<file path="config.mk">
export PLATFORM = ihp-sg13g2
export DESIGN_NAME = simon_out_sched
export DESIGN_NICKNAME = d
export VERILOG_FILES = /design/src/rtl/simon_out_sched.sv
export SDC_FILE = /design/constraint.sdc
export NUM_CORES = 1
export LEC_CHECK = 0
export ABC_AREA = 1
export ABC_CLOCK_PERIOD_IN_PS = 1300
export BUFFER_PORTS_ARGS = -buffer_cell sg13g2_buf_1
export CAP_MARGIN = 30
export CORE_ASPECT_RATIO = 1.25
export CORE_MARGIN = 25
export CORE_UTILIZATION = 40
export DETAILED_ROUTE_END_ITERATION = 10
export PLACE_DENSITY_LB_ADDON = 0.08
export SYNTH_ARGS = -nofsm -noshare
export SYNTH_HDL_FRONTEND = slang
export SYNTH_SLANG_ARGS = --single-unit
</file>
<file path="constraint.sdc">
create_clock -name clk -period 1.3 [get_ports clk]
set_input_delay 0.26 -clock clk [delete_from_list [all_inputs] [get_ports clk]]
set_output_delay 0.26 -clock clk [all_outputs]
set_load 0.02 [all_outputs]
</file>
<file path="src/rtl/simon_out_sched.sv">
// -----------------------------------------------------------------------------
// simon_out_sched
//
// Output scheduler for the SIMON core. Up to four cipher result sources share
// the single SIMON_dataOUT packetiser. The scheduler arbitrates among the ready
// results, latches the winner's two-word block and info byte, and presents
// them together with a packet sequence count. It then holds the packetiser
// until that block has been read and the packet has been emitted.
//
// Parameters
//   N     cipher word width (default `N from the SIMON definitions; 16 if unset)
//   NREQ  number of requesters, legal range 2..4
//
// Ports
//   clk       in   system clock, rising edge
//   nR        in   synchronous active-low reset
//   reqDATA   in   [NREQ]       level request per requester
//   reqINFO   in   [NREQ*8]     info byte per requester
//   reqWORD   in   [NREQ*2*N]   result block per requester
//   ackDATA   out  [NREQ]       one-cycle grant pulse (block/info latched)
//   doneDATA  out  1            block valid to packetiser
//   outDATA   out  [2*N]       latched block
//   infoOUT   out  [8]         latched info byte
//   countOUT  out  [8]         sequence number of the presented packet
//   readDATA  in   1            packetiser has taken the block
//   donePKT   in   1            packetiser has finished the packet
//
// Configuration
//   SIMON_OUT_FIXPRIO_EN  defined: fixed priority, lowest index wins, no
//                         round-robin pointer. Undefined (default): round-robin.
//
// All outputs are registered; no combinational input-to-output paths.
// -----------------------------------------------------------------------------
`ifndef N
`define N 16
`endif

module simon_out_sched #(
    parameter int N    = `N,
    parameter int NREQ = 2
) (
    input  logic                  clk,
    input  logic                  nR,
    input  logic [NREQ-1:0]       reqDATA,
    input  logic [NREQ*8-1:0]     reqINFO,
    input  logic [NREQ*2*N-1:0]   reqWORD,
    output logic [NREQ-1:0]       ackDATA,
    output logic                  doneDATA,
    output logic [2*N-1:0]        outDATA,
    output logic [7:0]            infoOUT,
    output logic [7:0]            countOUT,
    input  logic                  readDATA,
    input  logic                  donePKT
);

    // Requester index width; one spare bit is used for the modular add.
    localparam int PW = (NREQ > 2) ? 2 : 1;
    localparam int SW = PW + 1;

    typedef enum logic [1:0] {
        IDLE,
        PRESENT,
        DRAIN
    } state_t;

    state_t            state, state_nx;

    logic [PW-1:0]     rr;          // arbitration start index
    logic              found;       // some request is high
    logic [PW-1:0]     pick;        // arbitration winner this cycle
    logic              grant;       // winner is being latched at this edge
    logic              pkt_end;     // packet completes at this edge

    logic [NREQ-1:0]   ack_nx;
    logic              done_nx;
    logic [2*N-1:0]    out_nx;
    logic [7:0]        info_nx;
    logic [7:0]        cnt_nx;

    // -------------------------------------------------------------------------
    // Arbitration: search begins at rr and wraps; first high request wins.
    // The candidate index is formed with one extra bit so the wrap is correct
    // for non-power-of-two NREQ.
    // -------------------------------------------------------------------------
    always_comb begin
        logic [SW-1:0] sum;
        logic [PW-1:0] cand;
        found = 1'b0;
        pick  = '0;
        sum   = '0;
        cand  = '0;
        for (int unsigned i = 0; i < NREQ; i++) begin
            sum = {1'b0, rr} + SW'(i);
            if (sum >= SW'(NREQ)) begin
                sum = sum - SW'(NREQ);
            end
            cand = sum[PW-1:0];
            if (!found && reqDATA[cand]) begin
                found = 1'b1;
                pick  = cand;
            end
        end
    end

    // -------------------------------------------------------------------------
    // Next-state and registered-output logic.
    // -------------------------------------------------------------------------
    always_comb begin
        state_nx = state;
        ack_nx   = '0;
        done_nx  = doneDATA;
        out_nx   = outDATA;
        info_nx  = infoOUT;
        cnt_nx   = countOUT;
        grant    = 1'b0;
        pkt_end  = 1'b0;

        case (state)
            IDLE: begin
                if (found) begin
                    grant        = 1'b1;
                    ack_nx[pick] = 1'b1;
                    done_nx      = 1'b1;
                    out_nx       = reqWORD[int'(pick) * (2*N) +: 2*N];
                    info_nx      = reqINFO[int'(pick) * 8 +: 8];
                    state_nx     = PRESENT;
                end
            end
            PRESENT: begin
                if (readDATA) begin
                    done_nx = 1'b0;
                    // Read and packet-done together skip DRAIN entirely.
                    if (donePKT) begin
                        pkt_end  = 1'b1;
                        state_nx = IDLE;
                    end else begin
                        state_nx = DRAIN;
                    end
                end
            end
            DRAIN: begin
                if (donePKT) begin
                    pkt_end  = 1'b1;
                    state_nx = IDLE;
                end
            end
            default: begin
                state_nx = IDLE;
                done_nx  = 1'b0;
            end
        endcase

        if (pkt_end) begin
            cnt_nx = countOUT + 8'd1;
        end
    end

    always_ff @(posedge clk) begin
        if (!nR) begin
            state    <= IDLE;
            ackDATA  <= '0;
            doneDATA <= 1'b0;
            outDATA  <= '0;
            infoOUT  <= '0;
            countOUT <= '0;
        end else begin
            state    <= state_nx;
            ackDATA  <= ack_nx;
            doneDATA <= done_nx;
            outDATA  <= out_nx;
            infoOUT  <= info_nx;
            countOUT <= cnt_nx;
        end
    end

    // -------------------------------------------------------------------------
    // Round-robin pointer. After a completed packet the search restarts just
    // past the requester that owned it, so a continuously requesting source
    // cannot starve the others.
    // -------------------------------------------------------------------------
`ifdef SIMON_OUT_FIXPRIO_EN
    assign rr = '0;
`else
    logic [PW-1:0] win;    // owner of the packet in flight
    logic [PW-1:0] rr_nx;
    logic [PW-1:0] win_nx;

    always_comb begin
        win_nx = win;
        rr_nx  = rr;
        if (grant) begin
            win_nx = pick;
        end
        if (pkt_end) begin
            rr_nx = (win == PW'(NREQ - 1)) ? '0 : win + PW'(1);
        end
    end

    always_ff @(posedge clk) begin
        if (!nR) begin
            rr  <= '0;
            win <= '0;
        end else begin
            rr  <= rr_nx;
            win <= win_nx;
        end
    end
`endif

endmodule

</file>
## Word-level counts from Yosys, hierarchy flattened

Index checks and enable logic that the tools add are counted.

- Bits in registers: 55
- Bits in latches: 0
- Bits in writable memories: 0
- Bits in read-only memories: 0
- Bits of input ports: 86
- Output and inout bits: 51
- Logic and storage cells: 61
- Memories: 0

- Add/subtract/negate cells: 5
- Multipliers: 0
- Div/mod/pow operators: 0
- Magnitude comparators: 6
- Eq/ne operators: 5
- Shift-type cells: 2
- Multiplexer cells: 26
- Bitwise logic cells: 1
- Reduce and logical (&&, ||, !) cells: 8

Operator list:

| cell | number |
|---|---|
| indexed part select 64 x 7 -> 32 bit | 1 |
| two-way mux 1 bit | 18 |
| indexed part select 16 x 5 -> 8 bit | 1 |
| AND reduction 3 bit | 3 |
| adder 8 x 1 -> 8 bit, second input constant | 1 |
| two-way mux 2 bit | 4 |
| < comparator 1 x 2 -> 1 bit, second input constant | 3 |
| inequality test 2 bit, second input constant | 3 |
| case mux 2 bit (3 select lines) | 1 |
| case mux 1 bit (3 select lines) | 1 |
| adder 1 x 1 -> 2 bit, second input constant | 1 |
| == test 2 x 1 -> 1 bit, second input constant | 1 |
| == test 2 bit, second input constant | 1 |
| >= comparator 1 x 2 -> 1 bit, second input constant | 1 |
| >= comparator 2 bit, second input constant | 1 |
| logical AND 1 bit | 2 |
| logical NOT 2 bit | 1 |
| case mux 1 bit (2 select lines) | 1 |
| AND reduction 2 bit | 1 |
| subtractor 1 bit, second input constant | 2 |
| adder 1 bit, second input constant | 1 |
| demux 1 bit (select 1 bit) | 1 |
| >= comparator 1 bit, second input constant | 1 |
| logical NOT 1 bit | 1 |
| inverter 1 bit | 1 |

## Depth between registers and ports, before layout

Gate-level depths: netlist of the first run.

- Depth in word-level cells: 12
- Gate-level depth with buffers: 9
- Depth with buffers taken out: 9

## Worst setup path after synthesis of the first run

No wires, ideal clock.

- Kind: input-to-reg
- Start: input port reqDATA[1]
- End: register outDATA[25]
- Setup time: 0.117 ns
- Data arrival time: 0.878 ns
- Required time: 1.183 ns
- Slack: 0.304 ns
- Cell stages on the path: 7
- Path buffers: 1
- Cell sequence: nor2_2 -> nor3_2 -> nand2_2 -> nor2_2 -> buf_8 -> a22oi_1 -> nand2_1

- Word-level cells in the longest chain between the ends: 7
- Elaborated cells on any way between the ends: 12
- Those cells by class: 1 x shift; 8 x mux; 3 x reduce/logical

Ends and longest elaborated chain:

| item | RTL line | text |
|---|---|---|
| start, declared | 44 | `input logic [NREQ-1:0] reqDATA,` |
| two-way mux 1 bit (not written as such) (2 in a row) | 98 | `if (!found && reqDATA[cand]) begin` |
| two-way mux 1 bit | 98 |  |
| logical NOT 1 bit | 98 |  |
| logical AND 1 bit | 98 |  |
| two-way mux 1 bit | 98 |  |
| indexed part select 64 x 7 -> 32 bit or AND reduction 2 bit (tied branches) | n/a |  |
| end signal, assigned | 170 | `outDATA <= out_nx;` |
| end, declared | 49 | `output logic [2*N-1:0] outDATA,` |

Several ways; a longest one is shown, not always the timed one. The select of a mux whose other input is x is not followed.
A chain may end at the register's enable or synchronous reset.

## Worst setup path in the final report of the first run

- Start: register state[0]
- End: register outDATA[11]

- Word-level cells in the longest chain between the ends: 2

Ends and longest elaborated chain:

| item | RTL line | text |
|---|---|---|
| start, declared | 66 | `state_t state, state_nx;` |
| start signal, assigned | 167 | `state <= state_nx;` |
| logical NOT 2 bit | 118 | `case (state)` |
| AND reduction 2 bit (no line) | n/a |  |

Every way passes these cells.

==> metrics, run 1 <==
vias=2,281; Max Freq=918 MHz; dpl cell area=5970 µm²; CP arrival=1.19 ns; # DRC=0; Num CTS Buffers=9; ys flop type=dfrbpq_1; Reg2Reg Setup Slack=0.21 ns; share of cells above drive strength 1=0.0586; Placer Congestion=0.550; Max Cap Viol=0; # rows=31; All-Layer GR Usage=0.0629; setup bufs post-CTS=0; wire length on Metal4=17 µm; vias in the first global route=2,394; Final Skew=0.00571 ns; Root Driver=buf_4; Clock Latency Late Sink=0.23 ns; max-fanout violation count=0; DRT Metal2 WL=6300 µm; largest net degree at the start of global routing=9; Hold Fails Final Rpt=0; status=complete, no violations; post-route cell area=6110 µm²; H-tree depth=3; CTS Sinks=55; initial antenna violation count=0; share of Yosys cell area claimed by the top area cell type=0.594; Cell Area, Synth=4530 µm²; area of the multi-input gates=1590 µm²; Post-CTS Resized=0; crit path max fanout=8; # diodes=0; final max-slew violation count=0; Well Taps=0; post-synthesis cell count=268; final setup vio count=0; worst endpoint required time=1.40 ns; Die ar.=24,500 µm²; Post-Route WL=11,300 µm; minimum clock period=1.09 ns; Worst-path clk slew=0.05 ns; Initial DRC Count=83; worst r2r src=state[0]; # IOs=137; synthesized area per cell=16.9 µm²; Least-Margin Pin Slew=0.202 ns; Lkg Pwr=0.330 µW; core area=11,100 µm²; RSZ-0062 raised after global routing=no; clock power share=0.169; Synth Register Bits=55; die height=169 µm; Worst slew margin=0.919; leading area contributor after synthesis=dfrbpq_1; drt first pass iters=4; Post-synth top cells=78 x nand2_1, 55 x dfrbpq_1, 28 x o21ai_1, 27 x a22oi_1, 24 x nor2_1; Sequential Power Share=0.703; warnings from Yosys=1; nets=565; critical path endpoint=outDATA[11]; Setup TNS Final=0 ns; Area growth syn-to-layout=34.8%; R2R Path End=outDATA[11]; VDD IR max=3.96 mV; fillers=663; dominant cell by count in the synthesized netlist=nand2_1; remaining global-route overflow=0; synth top area cells=dfrbpq_1 59%, nand2_1 12%, a22oi_1 6.5%, o21ai_1 5.6%, nor2_1 3.8%; wire per inst=23.6 µm; DR WL Metal3=4980 µm; flip-flop and latch area=2690 µm²; Initial Util=0.409; Setup crit end kind=flip-flop; combinational fraction of design power=0.128; Hold Buf Count CTS=0; PwrDens=585 nW/µm²; cells on worst reg2reg path=6; Chip Width=145 µm; Final Cycle Share=0.838; Internal Pwr Total=2900 µW; Cell variety after synth=22; Setup CP Type=reg2reg; Antenna Violating Nets Remaining=0; P_sw=681 µW; post-DR vias/cell=4.77; crit path from=state[0]; DP HPWL=9650 µm; Switching Share=0.190; Hold Path Stages=3; Buffers on Ports=136; maximum buffer depth of the clock tree=2; hold crit path type=in2reg; Seq/Total Area, Yosys=0.594; CTS tree=built; first-pass GRT wire length=16,800 µm; startpoint types=flip-flop
==> cell usage in the layout (no fill, tap or decap) <==
cell type,count
nor2b_2,1
nor2b_1,4
nor2_1,24
inv_1,14
buf_8,3
nand2_2,4
tiehi,55
buf_4,10
nor2_2,3
nor3_1,4
a22oi_1,27
a21oi_1,4
nand4_1,2
a21oi_2,1
dfrbpq_1,55
nand3_1,3
buf_1,150
a21o_1,1
buf_2,5
o21ai_1,28
nor3_2,1
nand2_1,78
and3_1,1
==> final cells by class <==
type / count / area share
timing repair buffer: 159 / 0.200
multi-input combinational: 186 / 0.260
clock buffer: 9 / 0.0214
inverter: 13 / 0.0116
sequential: 55 / 0.441
tie: 55 / 0.0653
clock inverter: 1 / 0.000891
==> cells by family after synthesis <==
group | after synthesis | synth area share
and+or+nand+nor | 125 | 0.216
AOI/OAI and AO/OA | 61 | 0.135
DFF | 55 | 0.594
buffers and inverters | 26 | 0.0532
other | 1 | 0.00160
==> through the flow <==
| step | util | power, µW | hold slack, ns | instances | worst slack (ns) |
|---|---|---|---|---|---|
| 3_3_place_gp | 0.539 | 3010 | 0.277 | 468 | 0.108 |
| 5_1_grt | 0.551 | 3740 | 0.163 | 478 | 0.0991 |
| 3_5_place_dp | 0.539 | 3010 | 0.275 | 468 | 0.0756 |
| 2_1_floorplan | - | 2800 | 0.246 | 322 | 0.304 |
| 6_report | 0.551 | 3580 | 0.187 | 478 | 0.210 |
| 4_1_cts | 0.551 | 3620 | 0.173 | 478 | 0.210 |
==> worst min path at each step <==
stage	start	end	slack, ns
after floorplan	win	rr	0.25
after global placement	win	rr	0.28
after detailed placement	win	rr	0.28
after CTS	reqWORD[41]	outDATA[9]	0.17
after global routing	reqINFO[11]	infoOUT[3]	0.16
final	reqWORD[40]	outDATA[8]	0.19
==> layer usage <==
metal / share of wire / GRT usage
Metal2: 0.56 / 0.162
Metal3: 0.44 / 0.0975
Metal4: 0.0015 / 0
Metal5: 0 / 0
==> critical path: stages (launching register included) <==
cell,delay (ns)
dfrbpq_1,0.21
nor3_2,0.14
nand2_2,0.13
inv_1,0.16
buf_2,0.16
o21ai_1,0.07
o21ai_1,0.09
==> power groups by stage <==
stage	logic [µW]	registers, µW	clock network, µW
6_report	456	2520	605
5_1_grt	512	2520	707
4_1_cts	465	2520	637
3_5_place_dp	463	2550	0
3_3_place_gp	458	2550	0
2_1_floorplan	180	2620	0
==> state kept, by name, indices dropped and copies added, names as in the netlist <==
signal    count
rr            1
infoOUT       8
outDATA      32
state         2
ackDATA       2
win           1
doneDATA      1
countOUT      8
Note: power is estimated with default switching activity, not from simulation.
==> inputs of run 2 (changes only) <==
--- a/config.mk
+++ b/config.mk
@@ -6,7 +6,7 @@
 export NUM_CORES = 1
 export LEC_CHECK = 0
 export ABC_AREA = 1
-export ABC_CLOCK_PERIOD_IN_PS = 1300
+export ABC_CLOCK_PERIOD_IN_PS = 1100
 export BUFFER_PORTS_ARGS = -buffer_cell sg13g2_buf_1
 export CAP_MARGIN = 30
 export CORE_ASPECT_RATIO = 1.25
==> constraint.sdc (replaced) <==
create_clock -name clk -period 1.1 [get_ports clk]
set_input_delay 0.22 -clock clk [delete_from_list [all_inputs] [get_ports clk]]
set_output_delay 0.22 -clock clk [all_outputs]
set_load 0.02 [all_outputs]
==> metrics, run 2 (synthesized netlist as in run 1, its figures left out) <==
Root Driver=buf_4; largest delay contributor family on the critical path=simple AND/OR/NAND/NOR gates; flip-flop and latch area=2690 µm²; final max-slew violation count=0; worst r2r src=state[0]; worst endpoint required time=1.22 ns; Initial DRC Count=70; wire length on Metal4=154 µm; cells on worst reg2reg path=7; Worst Hold Launch=reqINFO[0]; Final Power=4260 µW; All-Layer GR Usage=0.0633; vias in the first global route=2,454; CP Cell Sequence=nor3_2 -> nand2_2 -> nor2_2 -> buf_8 -> buf_1 -> a22oi_1 -> nand2_1; uppermost layer routed=Metal5; maximum buffer depth of the clock tree=2; crit path max fanout=8; die height=169 µm; Max Cap Viol=0; max reg flops=32; Final Skew=0.00161 ns; final setup vio count=0; Cell Count Post-Placement=470; Setup CP Type=reg2reg; Initial Util=0.409; remaining global-route overflow=0; CP max-delay cell=dfrbpq_1; Area growth syn-to-layout=38.0%; largest net degree at the start of global routing=9; max-fanout violation count=0; CTS tree=built; Clock Latency Late Sink=0.23 ns; Least-Margin Pin Slew=0.172 ns; Placer Congestion=0.553; core area=11,100 µm²; H-tree depth=3; startpoint types=flip-flop; nets=567; # diodes=0; Num CTS Buffers=9; Die ar.=24,500 µm²; Antenna Violating Nets Remaining=0; Final Cycle Share=0.901; Max Freq=1010 MHz; Lkg Pwr=0.322 µW; WP buf/inv=2; setup bufs post-CTS=0; Worst-path clk slew=0.05 ns; post-route cell area=6260 µm²; commonest non-fill, non-tap cell in the layout=buf_1; Setup crit end kind=flip-flop; DP HPWL=9730 µm; initial antenna violation count=0; crit path from=state[0]; first-pass GRT wire length=16,800 µm; CTS Sinks=55; share of cells above drive strength 1=0.0813; RSZ-0062 raised after global routing=no; Crit path largest cell delay=0.21 ns; Chip Width=145 µm; # IOs=137; vias=2,300; fillers=668; critical path endpoint=outDATA[30]; Buffers on Ports=136; Worst Slack Setup Final=0.109 ns; # DRC=0; dpl cell area=6110 µm²; # rows=31; post-DR vias/cell=4.79; Reg2Reg Setup Slack=0.11 ns; DR WL Metal3=5000 µm; Largest Register=outDATA; Post-Route WL=11,300 µm; Well Taps=0; Worst slew margin=0.931; CP arrival=1.11 ns; most frequent cells in the layout=143 x buf_1, 78 x nand2_1, 55 x dfrbpq_1, 55 x tiehi, 28 x o21ai_1; PwrDens=680 nW/µm²; DRT Metal2 WL=6160 µm; Levels on crit path=7; Regs by FF count=outDATA (32), countOUT (8), infoOUT (8); minimum clock period=0.991 ns; Setup TNS Final=0 ns; status=complete, no violations; Place WS=0.00130 ns; hold crit path type=in2reg; Hold Fails Final Rpt=0; drt first pass iters=4; R2R Path End=outDATA[30]; Non-Filler Instances=480; area of the multi-input gates=1600 µm²; VDD IR max=3.92 mV; Hold Path Stages=3; wire per inst=23.6 µm
run 2: worst min-delay path, cell delays in order:
cell and delay (ns):
buf_1 0.05, nand2_1 0.03, nand2_1 0.04
run 2: stage by stage:
stage / util / hold slack (ns)
after floorplan: - / 0.246
final: 0.565 / 0.145
after CTS: 0.564 / 0.128
after global placement: 0.551 / 0.262
after global routing: 0.565 / 0.120
after detailed placement: 0.551 / 0.266
run 2: report_power, final:
part | internal, µW | switching (µW)
Sequential | 2920 | 55.7
Clock | 304 | 405
Combinational | 225 | 345
Total | 3450 | 806
run 2: area by class of cell:
class	instances	area share
Timing Repair Buffer	161	0.217
Tie cell	55	0.0638
Inverter	13	0.0113
Sequential cell	55	0.431
Clock inverter	1	0.000870
Clock buffer	9	0.0209
Multi-Input combinational cell	186	0.256
run 2: how the worst min path moves through the flow:
stage          slack [ns]     endpoint
2_1_floorplan        0.25           rr
3_3_place_gp         0.26           rr
3_5_place_dp         0.27           rr
4_1_cts              0.13  outDATA[28]
5_1_grt              0.12   outDATA[4]
6_report             0.15   infoOUT[0]
run 2: timing repair:
action / in CTS / in global routing
hold buffers: 0 / 0
resized for setup: 0 / 3
endpoints found under the hold margin: 0 / 0
endpoints found under the setup margin: 0 / 5
run 2: per-layer routing:
| metal | track usage | vias to the layer above |
|---|---|---|
| Metal4 | 0 | 4 |
| Metal1 | - | 1307 |
| Metal3 | 0.100 | 28 |
| Metal5 | 0 | - |
| Metal2 | 0.160 | 961 |
